<file path="config.mk">
export PLATFORM = asap7
export DESIGN_NAME = seg7_scan_encoder
export DESIGN_NICKNAME = d
export VERILOG_FILES = /design/src/rtl/seg7_scan_encoder.sv
export SDC_FILE = /design/constraint.sdc
export NUM_CORES = 1
export LEC_CHECK = 0
export BUFFER_PORTS_ARGS = -buffer_cell BUFx4_ASAP7_75t_R
export CAP_MARGIN = 20
export CORE_UTILIZATION = 54
export CORNER = BC
export CTS_CLUSTER_DIAMETER = 20
export DETAILED_ROUTE_END_ITERATION = 8
export MAX_ROUTING_LAYER = M5
export PLACE_DENSITY = 0.85
export SYNTH_ARGS = -nofsm -noshare
export SYNTH_HDL_FRONTEND = slang
export SYNTH_SLANG_ARGS = --single-unit
</file>
<file path="constraint.sdc">
# times in ps, capacitances in fF
create_clock -name clk -period 230 [get_ports clk]
set_clock_uncertainty 10 [all_clocks]
set_input_delay 11.5 -clock clk [delete_from_list [all_inputs] [get_ports clk]]
set_output_delay 11.5 -clock clk [all_outputs]
set_load 1 [all_outputs]
</file>
<file path="src/rtl/seg7_scan_encoder.sv">
// seg7_scan_encoder
// Sniffs an anode-scanned seven-segment bus and recovers the digit codes.
// A digit is accepted once its (segment, anode) sample has been stable for
// STABLE_CYCLES registered samples; a complete frame is offered on a
// valid/ready output.
//
// Optional feature macro: SEG7_SCAN_HEX_EN (also decode A..F glyphs).
//
// Ports:
//   clk, rst_n   clock (rising edge), asynchronous active-low reset
//   seg_i        segment bus, seg_i[6]=a .. seg_i[0]=g, active-high
//   an_i         anode strobes, active-high, one-hot while a digit is driven
//   out_ready    consumer accepts the presented frame
//   clr_ovf_i    synchronous clear of overflow_o
//   out_valid    frame available on digits_o / err_o
//   digits_o     digit i code at [4i+3:4i]
//   err_o        per-digit unrecognised-pattern flag
//   overflow_o   sticky: a completed frame was dropped
module seg7_scan_encoder #(
   parameter int unsigned DIGITS        = 4,
   parameter int unsigned STABLE_CYCLES = 4
) (
   input  logic                  clk,
   input  logic                  rst_n,
   input  logic [6:0]            seg_i,
   input  logic [DIGITS-1:0]     an_i,
   input  logic                  out_ready,
   input  logic                  clr_ovf_i,
   output logic                  out_valid,
   output logic [4*DIGITS-1:0]   digits_o,
   output logic [DIGITS-1:0]     err_o,
   output logic                  overflow_o
);

   localparam int unsigned CW = $clog2(STABLE_CYCLES + 1);

   typedef enum logic [1:0] {IDLE, SETTLE, CAPTURED} state_t;

   // Returns {err, code}.
   function automatic logic [4:0] decode(input logic [6:0] p);
      logic [4:0] r;
      case (p)
         7'h7E:   r = 5'h00;
         7'h30:   r = 5'h01;
         7'h6D:   r = 5'h02;
         7'h79:   r = 5'h03;
         7'h33:   r = 5'h04;
         7'h5B:   r = 5'h05;
         7'h5F:   r = 5'h06;
         7'h70:   r = 5'h07;
         7'h7F:   r = 5'h08;
         7'h7B:   r = 5'h09;
`ifdef SEG7_SCAN_HEX_EN
         7'h77:   r = 5'h0A;
         7'h1F:   r = 5'h0B;
         7'h4E:   r = 5'h0C;
         7'h3D:   r = 5'h0D;
         7'h4F:   r = 5'h0E;
         7'h47:   r = 5'h0F;
`endif
         default: r = 5'h1F;
      endcase
      return r;
   endfunction

   state_t                state_q, state_d;
   logic [6:0]            s_seg_q, s_seg_d;
   logic [DIGITS-1:0]     s_an_q, s_an_d;
   logic [CW-1:0]         cnt_q, cnt_d;
   logic [DIGITS-1:0]     seen_q, seen_d;
   logic [4*DIGITS-1:0]   slot_code_q, slot_code_d;
   logic [DIGITS-1:0]     slot_err_q, slot_err_d;
   logic                  out_valid_q, out_valid_d;
   logic [4*DIGITS-1:0]   digits_q, digits_d;
   logic [DIGITS-1:0]     err_q, err_d;
   logic                  ovf_q, ovf_d;

   logic                  changed;
   logic                  capture;
   logic [4:0]            dec;
   logic [DIGITS-1:0]     seen_next;

   always_comb begin
      state_d     = state_q;
      s_seg_d     = seg_i;
      s_an_d      = an_i;
      cnt_d       = cnt_q;
      seen_d      = seen_q;
      slot_code_d = slot_code_q;
      slot_err_d  = slot_err_q;
      out_valid_d = out_valid_q;
      digits_d    = digits_q;
      err_d       = err_q;
      ovf_d       = ovf_q;
      capture     = 1'b0;
      dec         = decode(s_seg_q);
      seen_next   = seen_q;

      // The incoming sample is compared with the one already held, so the
      // edge that registers a new sample is also the edge where cnt becomes 1.
      changed = (seg_i != s_seg_q) || (an_i != s_an_q);

      if (changed) begin
         cnt_d   = CW'(1);
         state_d = $onehot(an_i) ? SETTLE : IDLE;
      end else if (state_q == SETTLE) begin
         cnt_d = cnt_q + CW'(1);
         if (cnt_q + CW'(1) == CW'(STABLE_CYCLES)) begin
            capture = 1'b1;
            state_d = CAPTURED;
         end
      end

      if (out_valid_q && out_ready)
         out_valid_d = 1'b0;

      if (clr_ovf_i)
         ovf_d = 1'b0;

      if (capture) begin
         // Unchanged sample in SETTLE implies s_an_q is one-hot.
         for (int unsigned i = 0; i < DIGITS; i++) begin
            if (s_an_q[i]) begin
               slot_code_d[4*i +: 4] = dec[3:0];
               slot_err_d[i]         = dec[4];
               seen_next[i]          = 1'b1;
            end
         end
         if (&seen_next) begin
            seen_d = '0;
            if (!out_valid_q || out_ready) begin
               digits_d    = slot_code_d;
               err_d       = slot_err_d;
               out_valid_d = 1'b1;
            end else begin
               ovf_d = 1'b1;
            end
         end else begin
            seen_d = seen_next;
         end
      end
   end

   always_ff @(posedge clk or negedge rst_n) begin
      if (!rst_n) begin
         state_q     <= IDLE;
         s_seg_q     <= '0;
         s_an_q      <= '0;
         cnt_q       <= '0;
         seen_q      <= '0;
         slot_code_q <= '0;
         slot_err_q  <= '0;
         out_valid_q <= 1'b0;
         digits_q    <= '0;
         err_q       <= '0;
         ovf_q       <= 1'b0;
      end else begin
         state_q     <= state_d;
         s_seg_q     <= s_seg_d;
         s_an_q      <= s_an_d;
         cnt_q       <= cnt_d;
         seen_q      <= seen_d;
         slot_code_q <= slot_code_d;
         slot_err_q  <= slot_err_d;
         out_valid_q <= out_valid_d;
         digits_q    <= digits_d;
         err_q       <= err_d;
         ovf_q       <= ovf_d;
      end
   end

   assign out_valid  = out_valid_q;
   assign digits_o   = digits_q;
   assign err_o      = err_q;
   assign overflow_o = ovf_q;

endmodule

</file>
Word-level counts from Yosys, hierarchy flattened
Cells that the tools add are included.
Word-level totals
  bits in registers: 62
  input bits: 15
  output and inout bits: 22
  logic and storage cells: 74
Operators by class
  add/subtract/negate cells: 4
  equality and inequality tests: 15
  multiplexer cells: 35
  reduce and logical (&&, ||, !) cells: 9
Operators by type and width (number)
  $eq A7 B7 Y1 const B: 8
  $pmux W5 S10: 1
  $mux W1: 24
  $mux W4: 5
  $eq A7 B6 Y1 const B: 2
  $ne A7 B7 Y1: 1
  $mux W2: 3
  $mux W3: 2
  $reduce_and A6 Y1: 1
  $add A1 B1 Y2: 2
  $ne A4 B4 Y1: 1
  $reduce_and A4 Y1: 1
  $reduce_bool A2 Y1: 2
  $add A2 B2 Y3: 1
  $add A3 B1 Y3 const B: 1
  $eq A3 B1 Y1 const B: 1
  $eq A3 B3 Y1 const B: 1
  $eq A2 B1 Y1 const B: 1
  $logic_or A1 B1 Y1: 2
  $reduce_and A2 Y1: 1
  $logic_and A1 B1 Y1: 1
  $logic_not A1 Y1: 1

Longest topological paths before layout
Gate-level depths: netlist of run 1.
  depth after elaboration: 9
  depth in mapped cells: 8
  depth with buffers taken out: 5

Worst setup path after synthesis of run 1
OpenSTA, ideal clock, no wires.
  path kind: reg-to-reg
  from: register s_seg_q[2]
  to: register digits_q[13], in the netlist digits_o[13]
  library setup time: 14.7 ps
  data arrival time: 203.3 ps
  data required time: 205.3 ps
  path slack: 2.0 ps
  stages on the path, launching flop included: 8
  period minus slack after synthesis: 228.0 ps
  cells stage by stage: DFFASRHQNx1 > BUFx6f > XOR2x2 > AND4x1 > AND5x2 > BUFx6f > AO21x1 > OA21x2
On the way
  longest elaborated chain between the ends: 4
Ends and longest elaborated chain
  from (decl): RTL line 67  | logic [6:0] s_seg_q, s_seg_d;
  from (signal assigned): RTL line 159  | s_seg_q <= s_seg_d;
  $ne A7 B7 Y1: RTL line 101  | changed = (seg_i != s_seg_q) || (an_i != s_an_q);
  $logic_or A1 B1 Y1: RTL line 101
  $mux W1: RTL line 103  | if (changed) begin
  $reduce_and A6 Y1 (no source line)
  to (signal assigned): RTL line 166  | digits_q <= digits_d;
  to (decl): RTL line 74  | logic [4*DIGITS-1:0] digits_q, digits_d;
Several ways; a longest one is shown, not always the timed one.
A chain may end at the register's enable or synchronous reset.

Final worst setup path of run 1
  from: register s_seg_q[2]
  to: register digits_q[11], in the netlist digits_o[11]
The elaborated chain is that of the path after synthesis.

==> results of run 1 <==
-- final timing paths --
path / end / slack (ps)
worst min-delay path: out_valid / 6
max in group asynchronous: digits_o[12] / 148
worst max register to register: digits_o[11] / 3
min in group asynchronous: digits_o[6] / 22
worst max-delay path: digits_o[11] / 3
worst min register to register: seen_q[2] / 33
-- area by class of cell --
cell class / count / share of cell area, %
tie: 62 / 3.97
multi-input combinational: 232 / 37.6
timing repair buffer: 125 / 16.2
clock buffer: 12 / 1.67
clock inverter: 4 / 0.512
inverter: 40 / 2.56
tap: 72 / 3.07
sequential: 62 / 34.4
-- tightest hold or removal path, delay by kind of cell --
family | cells | cell delay [ps]
buffers and inverters | 3 | 39
AND/OR/NAND/NOR | 2 | 28
-- sequential cells by signal, summed over array words and instances, names as in the netlist --
| register | count |
|---|---|
| cnt_q | 3 |
| digits_o | 16 |
| err_o | 4 |
| out_valid | 1 |
| overflow_o | 1 |
| s_an_q | 4 |
| s_seg_q | 7 |
| seen_q | 4 |
| slot_code_q | 16 |
| slot_err_q | 4 |
| state_q | 2 |
-- Yosys cell counts (all sizes together) (8+ instances only) --
| master | instances |
|---|---|
| AND3 | 9 |
| DFFASRHQN | 62 |
| INV | 40 |
| AND4 | 8 |
| OR3 | 20 |
| AOI211 | 8 |
| BUF | 26 |
| XOR2 | 8 |
| OA21 | 37 |
| XNOR2 | 12 |
| NOR2 | 16 |
| AO21 | 38 |
| NAND2 | 18 |
| OR2 | 10 |
| AND5 | 8 |
-- per-stage QoR --
step,hold slack [ps],TNS [ps],power [mW]
after floorplan,-15.4,0,0.377
after global placement,9.25,0,0.404
after detailed placement,9.35,0,0.405
after CTS,5.34,0,0.691
after global routing,3.03,-26.8,0.720
final,6.35,0,0.702
-- per-layer routing --
layer | vias up | global-route usage [%] | part of all wire [%]
M2 | 2135 | 20.3 | 32
M5 | 0 | 3.44 | 3.8
M3 | 334 | 19.5 | 51
M7 | - | - | 0
M6 | 0 | - | 0
M1 | 1516 | - | -
M4 | 41 | 2.95 | 13
-- repair_timing --
item,in CTS,in global routing
hold buffers,52,0
pin swaps,1,9
hold endpoints to repair,76,0
setup buffers,0,7
setup endpoints to repair,3,37
resized for setup,1,11
cloned,0,3
-- power by group through the flow --
stage / Sequential, mW / Combinational, mW / Clock (mW)
after global routing: 0.289 / 0.140 / 0.290
after floorplan: 0.296 / 0.0815 / 0
after CTS: 0.289 / 0.126 / 0.277
after detailed placement: 0.298 / 0.107 / 0
final: 0.289 / 0.134 / 0.278
after global placement: 0.298 / 0.106 / 0
-- kinds of logic (layout without fill, tap and decap cells) --
group / after synthesis / in the layout / synth area share [%]
xor+xnor: 20 / 20 / 6.27
buf+inv: 66 / 181 / 8.45
flops: 62 / 62 / 44.3
other cells: 1 / 62 / 0.0825
compound gates: 99 / 99 / 20.2
simple gates: 111 / 113 / 20.6
==> results.md, run 1 <==
* Clock transition at path regs at 26 ps
* PortBufs at 36
* Top FF cell, synth: DFFASRHQNx1
* Setup CP Type: reg -> reg
* PwrDens at 10,300 nW/um2
* P_leak at 40.8 nW
* Placeable Area at 95.5 um2
* Sequential share of power at 41.2%
* Die X-Extent at 11.9 um
* Max-Cap Viols at 0
* Final Hold Fails at 0
* Area of the multi-input gates at 25.6 um2
* Final slew viol count at 0
* Placed instance count at 531
* Commonest non-fill, non-tap cells in the layout: BUFx2 (63), DFFASRHQNx1 (62), TIEHIx1 (62)
* Combinational share of power at 19.1%
* Number of DRC markers in iteration 0 at 66
* CP top delay family: simple AND/OR/NAND/NOR gates
* DP Area at 61.5 um2
* Worst Hold Depth at 5
* Ports at 37
* Ys async rst share at 100%
* CTS H-tree depth at 3
* Die area at 142 um2
* Sw Share at 33.6%
* Ys Warns at 1
* Via count at 4,026
* Final Instance Area at 68.3 um2
* Critical Path Max Stage Delay at 51 ps
* Die height at 11.9 um
* CTS Root Cell: BUFx2
* Least-Margin Pin Slew at 204 ps
* Worst r2r src: s_seg_q[2]
* Top cells by area, synth: DFFASRHQNx1 (44%), OA21x2 (7.1%), AO21x1 (5.4%)
* Crit path max fanout at 7
* CP startpoint kind: flip-flop
* Final HPWL DP at 718 um
* F_max at 4410 MHz
* Crit path depth at 6
* CP startpoint: s_seg_q[2]
* Required @ worst endpoint at 263 ps
* Share of cells above drive strength 1 at 43.2%
* Fillers at 421
* Psw at 0.236 mW
* Cell Rows at 36
* Clock latency on the worst-skew pair at 47 ps
* First-pass GRT wire length at 1700 um
* Layout Utilization at 71.5%
* Via density at 6.61
* CTS tree: built
* Final Net Count at 547
* WL M3 at 570 um
* Slowest cell on crit path: DFFASRHQNx1
* Worst path cell trace: XNOR2x2 -> OR4x2 -> OR3x2 -> BUFx6f -> OR2x4 -> AO22x2
* Fin cells at 609
* Vias in the first global route at 3,615
* Seq/Total Area, Yosys at 44.3%
* Largest net degree at the start of global routing at 63
* RD Place Congestion at 0.624
* DR WL M4 at 145 um
* Post-Synthesis Cells at 359
* M2 Wirelength at 352 um
* Yosys top cell by area: DFFASRHQNx1
* Share of power burned in the clock network at 39.7%
* Area of the mapped netlist at 53.0 um2
* Data arrival time of the worst path at 260 ps
* Commonest non-fill, non-tap cell in the layout: BUFx2
* Routed WL per cell at 1.82 um
* TritonCTS Sinks at 62
* TritonCTS buffer count at 9
* Area share of the largest cell type after synthesis at 44.3%
* Post-synthesis register bit count at 62
* N_diodes at 0
* Final critical-path share of the clock period at 98.6%
* Post-synth cell types at 40
* Hold Path Class: in -> reg
* Final setup fails at 0
* P_int at 0.466 mW
* Crit path time final at 227 ps
* Hold Crit Start: out_ready
* Mean area per synthesized cell at 0.148 um2
* P&R area growth vs syn at 28.9%
* Starting Density at 55.5%
* Peak supply drop at 3640 uV
* DR DRC count at 0
* Number of buffer and inverter stages on the critical path at 1
* Seq. cell area at 23.5 um2
* Remaining Overflow, GRT at 0
* Outcome: complete, no violations
* Slew HR at 36.2%
* CTS Buffer Depth at 2
* DRT Pass-1 Iters at 3
* Reg2reg path depth at 6
* Total length of routed wires at 1110 um
* Final Worst Setup Slack at 3.25 ps
* Post-DRT Antenna Nets at 0
* Dpl ws at 3.09 ps
* Total track usage at 12.3%
* Crit end category: flip-flop
No activity file was read; power rests on OpenSTA's default activity.
==> run 2: changes to the inputs <==
BUFFER_PORTS_ARGS = -buffer_cell BUFx2_ASAP7_75t_R   (was -buffer_cell BUFx4_ASAP7_75t_R)
PLACE_DENSITY = 0.78   (was 0.85)
REMOVE_ABC_BUFFERS = 1   (was default)
==> run 2 against run 1 <==
  * The flow now finishes with violations (setup timing)
  * Routed wire length up 5.9%
  * Clock power increased by 2%
  * Utilization shrank 0.38 points
  * Critical endpoint is now err_o[1]
  * Largest power group unchanged
  * Sequential share of layout area up 0.18 points
  * Sequential power about the same
  * First-iteration DRC count is 73% higher
  * Register-to-register slack got worse by 5 ps
  * Global-route usage rose by 1.1 points
  * Combinational power about the same
  * Cell count increased by 0.99%
==> results.md, run 2 (synthesized netlist as in run 1, its figures left out) <==
* Least-Margin Pin Slew at 178 ps (-26.2 ps)
* Top Metal Used: M5
* Slew HR at 44.4% (+8.2 points)
* RD Place Congestion at 0.620 (-0.67%)
* Total length of routed wires at 1170 um (+5.9%)
* PortBufs at 36 (unchanged)
* DR WL M4 at 113 um (-22%)
* Number of DRC markers in iteration 0 at 114 (+73%)
* Die area at 142 um2 (unchanged)
* N_diodes at 0 (unchanged)
* Starting Density at 55.5% (unchanged)
* Slowest cell on crit path: DFFASRHQNx1
* Die height at 11.9 um (unchanged)
* Via count at 4,091 (+1.6%)
* DRT Pass-1 Iters at 4 (+1)
* Worst path cell trace: BUFx6f -> XOR2x2 -> AND4x2 -> AND5x2 -> BUFx6f -> AO21x1 -> OA21x2
* Final HPWL DP at 737 um (+2.7%)
* Hold Path Class: in -> async
* RSZ-0062 raised after global routing: yes
* Required @ worst endpoint at 251 ps (-12 ps)
* TritonCTS Sinks at 62 (unchanged)
* Peak supply drop at 4080 uV (+12%)
* Via density at 6.65 (+0.62%)
* Crit path time final at 232 ps (+5.26 ps)
* Clock transition at path regs at 23 ps (-3 ps)
* Die X-Extent at 11.9 um (unchanged)
* PwrDens at 10,400 nW/um2 (+1.5%)
* Layout Utilization at 71.1% (-0.38 points)
* Remaining Overflow, GRT at 0 (unchanged)
* M2 Wirelength at 392 um (+11%)
* Max-Cap Viols at 0 (unchanged)
* Total track usage at 13.4% (+1.1 points)
* Post-DRT Antenna Nets at 0 (unchanged)
* Final Hold Fails at 0 (unchanged)
* P&R area growth vs syn at 28.2%
* Outcome: finished, violations left
* Power Total at 0.708 mW (+0.94%)
* Fin cells at 615 (+0.99%)
* First-pass GRT wire length at 1820 um (+7.4%)
* TritonCTS buffer count at 9 (unchanged)
* P_leak at 40.4 nW (-0.99%)
* Ports at 37 (unchanged)
* Crit end category: flip-flop
* F_max at 4310 MHz (-2.3%)
* Vias in the first global route at 3,737 (+3.4%)
* CP startpoint kind: flip-flop
* Share of cells above drive strength 1 at 43.5% (+0.26 points)
* Critical Path Max Stage Delay at 52 ps (about the same)
* Cell mode on critical path: BUFx6f
* Commonest non-fill, non-tap cells in the layout: BUFx2 (98), DFFASRHQNx1 (62), TIEHIx1 (62)
* WL M3 at 631 um (+11%)
* Final Net Count at 555 (+1.5%)
* Routed WL per cell at 1.91 um (+4.8%)
* CTS tree: built
* Placed instance count at 533 (+0.38%)
* DR DRC count at 0 (unchanged)
* Failing checks: setup timing
* Largest net degree at the start of global routing at 63 (unchanged)
* Data arrival time of the worst path at 253 ps (-7 ps)
* Fillers at 464 (+10%)
* Final critical-path share of the clock period at 101% (+2.3 points)
* Placeable Area at 95.5 um2 (unchanged)
* Crit path max fanout at 12 (+5)
* Clock latency on the worst-skew pair at 45 ps (-2 ps)
* CTS Root Cell: BUFx2
* Cell Rows at 36 (unchanged)
* CTS Buffer Depth at 2 (unchanged)
* Final setup fails at 5 (+5)
* CTS H-tree depth at 3 (unchanged)
* Final slew viol count at 0 (unchanged)
* Final Worst Setup Slack at -2.00 ps (-5.26 ps)
* Commonest non-fill, non-tap cell in the layout: BUFx2
* Setup CP Type: reg -> reg
==> run 2: worst paths after layout <==
kind	startpoint	end	slack [ps]	cells after the start
max reg2reg	s_seg_q[0]	err_o[1]	-2	7
min in group clk	seg_i[3]	s_seg_q[3]	4	5
min	rst_n	overflow_o	0.5	4
max in group asynchronous	rst_n	digits_o[10]	155	4
min reg2reg	seen_q[2]	seen_q[2]	34	1
max	s_seg_q[0]	err_o[1]	-2	7
==> run 2: final cells by class <==
| cell class | count | area (um2) | area share (%) |
|---|---|---|---|
| inverters | 40 | 1.75 | 2.58 |
| tie cells | 62 | 2.71 | 3.99 |
| flip-flops and latches | 62 | 23.5 | 34.6 |
| well taps | 72 | 2.10 | 3.09 |
| repair buffers | 135 | 11.2 | 16.4 |
| multi-input cells | 230 | 25.2 | 37.1 |
| clock buffers | 14 | 1.49 | 2.19 |
==> run 2: metal layers <==
metal	track usage, %	vias to the layer above
M1	-	1519
M2	22.1	2251
M3	22.2	281
M4	2.26	40
M5	3.29	0
M6	-	0
M7	-	-
==> run 2: critical path, delay by kind of cell, from the launching register on <==
| kind | cells | cell delay [ps] |
|---|---|---|
| AND/OR/NAND/NOR | 2 | 58 |
| flip-flops | 1 | 52 |
| buffers and inverters | 2 | 37 |
| AO/OA/AOI/OAI | 2 | 31 |
| XOR/XNOR | 1 | 24 |
==> run 2: where the power goes <==
group | internal [mW] | switching (mW) | leakage (nW) | total (mW)
registers | 0.284 | 0.00496 | 7.04 | 0.289
logic | 0.0649 | 0.0708 | 32.2 | 0.136
clock network | 0.145 | 0.139 | 1.12 | 0.283
total | 0.494 | 0.215 | 40.4 | 0.708
==> run 2: repair_timing <==
| action | 4_1_cts | 5_1_grt |
|---|---|---|
| cloned | 0 | 1 |
| hold buffers | 51 | 1 |
| endpoints found under the setup margin | 11 | 23 |
| setup buffers | 2 | 13 |
| hold endpoints to repair | 76 | 9 |
| resized for setup | 1 | 5 |
| pin swaps | 0 | 6 |
==> run 2: metrics by stage <==
stage                     hold WS (ps)  setup TNS (ps)  setup slack, ps  cell area (um2)
after detailed placement          5.29               0             1.18             61.0
final                            0.517           -5.61            -2.00             67.9
after floorplan                  -15.4           -1045            -60.6             52.9
after CTS                        0.827               0            0.248             66.4
after global routing              1.17           -39.6            -3.95             67.9
after global placement            5.16               0             4.09             61.0
==> run 3: changes to the inputs <==
RECOVER_POWER = 50   (was default)
==> run 3 against run 2 <==
  * The flow still finishes with violations (setup timing)
  * Critical path depth is the same
  * Fmax grew 0.20%
  * First-iteration DRC count shrank 17%
  * Power is essentially flat
  * Via count grew 0.27%
==> results.md, run 3 (synthesized netlist as in run 1, its figures left out) <==
* Outcome: finished, violations left
* Failing checks: setup timing
* TritonCTS buffer count at 9 (unchanged)
* Required @ worst endpoint at 252 ps (about the same)
* PortBufs at 36 (unchanged)
* Via density at 6.67 (+0.27%)
* CTS tree: built
* Combinational share of power at 19.1% (about the same)
* First-pass GRT wire length at 1820 um (unchanged)
* Data arrival time of the worst path at 253 ps (about the same)
* Die X-Extent at 11.9 um (unchanged)
* Hold_ws at 3.99 ps (+3.48 ps)
* PwrDens at 10,400 nW/um2 (about the same)
* Final Worst Setup Slack at -1.54 ps (+0.459 ps)
* Die height at 11.9 um (unchanged)
* Placeable Area at 95.5 um2 (unchanged)
* Post-Route Setup TNS at -5.48 ps (+0.131 ps)
* Clock transition at path regs at 22 ps (about the same)
* Share of cells above drive strength 1 at 43.5% (unchanged)
* DRT Pass-1 Iters at 4 (unchanged)
* Cell Rows at 36 (unchanged)
* TritonCTS Sinks at 62 (unchanged)
* Commonest non-fill, non-tap cell in the layout: BUFx2
* Final setup fails at 5 (unchanged)
* Sequential share of power at 40.8% (about the same)
* RSZ-0062 raised after global routing: yes
* Final Net Count at 555 (unchanged)
* Layout Utilization at 71.1% (about the same)
* CTS H-tree depth at 3 (unchanged)
* Crit end category: flip-flop
* Setup CP Type: reg -> reg
* Total length of routed wires at 1180 um (about the same)
* DR DRC count at 0 (unchanged)
* Post-DRT Antenna Nets at 0 (unchanged)
* CTS Root Cell: BUFx2
* Die area at 142 um2 (unchanged)
* Final HPWL DP at 737 um (unchanged)
* Routed WL per cell at 1.91 um (about the same)
* Total track usage at 13.4% (unchanged)
* N_diodes at 0 (unchanged)
* Remaining Overflow, GRT at 0 (unchanged)
* Final critical-path share of the clock period at 101% (-0.20 points)
* Slew HR at 34.7% (-9.7 points)
* Max-Cap Viols at 0 (unchanged)
* Commonest non-fill, non-tap cells in the layout: BUFx2 (99), DFFASRHQNx1 (62), TIEHIx1 (62)
* Least-Margin Pin Slew at 209 ps (+31.0 ps)
* Vias in the first global route at 3,737 (unchanged)
* Peak supply drop at 4070 uV (-0.17%)
* P_leak at 40.3 nW (about the same)
* Psw at 0.215 mW (about the same)
* Power Total at 0.708 mW (about the same)
* Starting Density at 55.5% (unchanged)
* RD Place Congestion at 0.620 (unchanged)
* Sw Share at 30.3% (about the same)
* Ports at 37 (unchanged)
* Hold Path Class: in -> reg
* Crit path time final at 232 ps (-0.459 ps)
* Final Hold Fails at 0 (unchanged)
* P_int at 0.494 mW (about the same)
* CTS Buffer Depth at 2 (unchanged)
* CP startpoint kind: flip-flop
* Number of DRC markers in iteration 0 at 95 (-17%)
* Crit path max fanout at 12 (unchanged)
* Via count at 4,102 (+0.27%)
* F_max at 4320 MHz (+0.20%)
* P&R area growth vs syn at 28.1% (about the same)
* Largest net degree at the start of global routing at 63 (unchanged)
* Share of power burned in the clock network at 40.0% (about the same)
* Clock latency on the worst-skew pair at 45 ps (about the same)
* Final slew viol count at 0 (unchanged)
==> run 3: changes by cell type in the layout (fill, tap and decap cells not counted) <==
cell | previous run | this run
BUFx3 | 36 | 35
BUFx2 | 98 | 99
==> run 3: timing repair <==
action                                 in CTS  in global routing
hold buffers                               51                  1
endpoints found under the hold margin      76                  9
pin swaps                                   0                  6
gates resized for setup                     1                  5
setup endpoints to repair                  11                 23
setup buffers                               2                 13
cloned                                      0                  1
==> run 3: critical path: stages, from the launching register on <==
cell,delay [ps]
DFFASRHQNx1,52
BUFx6f,20
XOR2x2,24
AND4x2,30
AND5x2,27
BUFx6f,17
AO21x1,15
OA21x2,16
==> run 3: final timing paths <==
check	start	endpoint	slack [ps]	cells past startpoint
setup reg to reg	s_seg_q[0]	err_o[1]	-2	7
min in group asynchronous	rst_n	overflow_o	26	4
hold / removal	seg_i[3]	s_seg_q[3]	4	5
max in group asynchronous	rst_n	slot_code_q[2]	140	4
hold reg to reg	seen_q[2]	seen_q[2]	34	1
setup / recovery	s_seg_q[0]	err_o[1]	-2	7
==> run 3: power by group through the flow <==
stage / clock (mW) / sequential (mW) / combinational [mW]
2_1_floorplan: 0 / 0.306 / 0.0629
3_5_place_dp: 0 / 0.298 / 0.106
3_3_place_gp: 0 / 0.298 / 0.105
5_1_grt: 0.296 / 0.289 / 0.140
4_1_cts: 0.285 / 0.289 / 0.125
6_report: 0.284 / 0.289 / 0.136
==> run 3: layout make-up <==
| type | instances | area, um2 |
|---|---|---|
| inverters | 40 | 1.75 |
| flip-flops and latches | 62 | 23.5 |
| tie cells | 62 | 2.71 |
| repair buffers | 135 | 11.2 |
| well taps | 72 | 2.10 |
| fillers | 465 | 27.6 |
| multi-input cells | 230 | 25.2 |
| clock buffers | 14 | 1.49 |
==> run 3: metal layers <==
metal,track usage (%),vias to the layer above,routed length [um]
M3,22.2,294,633
M5,3.29,0,35
M2,22.1,2248,389
M1,-,1519,-
M7,-,-,0
M6,-,0,0
M4,2.26,41,116
==> run 3: metrics by stage <==
stage	cells	cell area, um2	setup WS (ps)
floorplan	394	52.9	-60.6
global placement	533	61.0	4.09
detailed placement	533	61.0	1.18
CTS	600	66.4	0.248
global route	615	67.9	-3.95
finish	615	67.9	-1.54
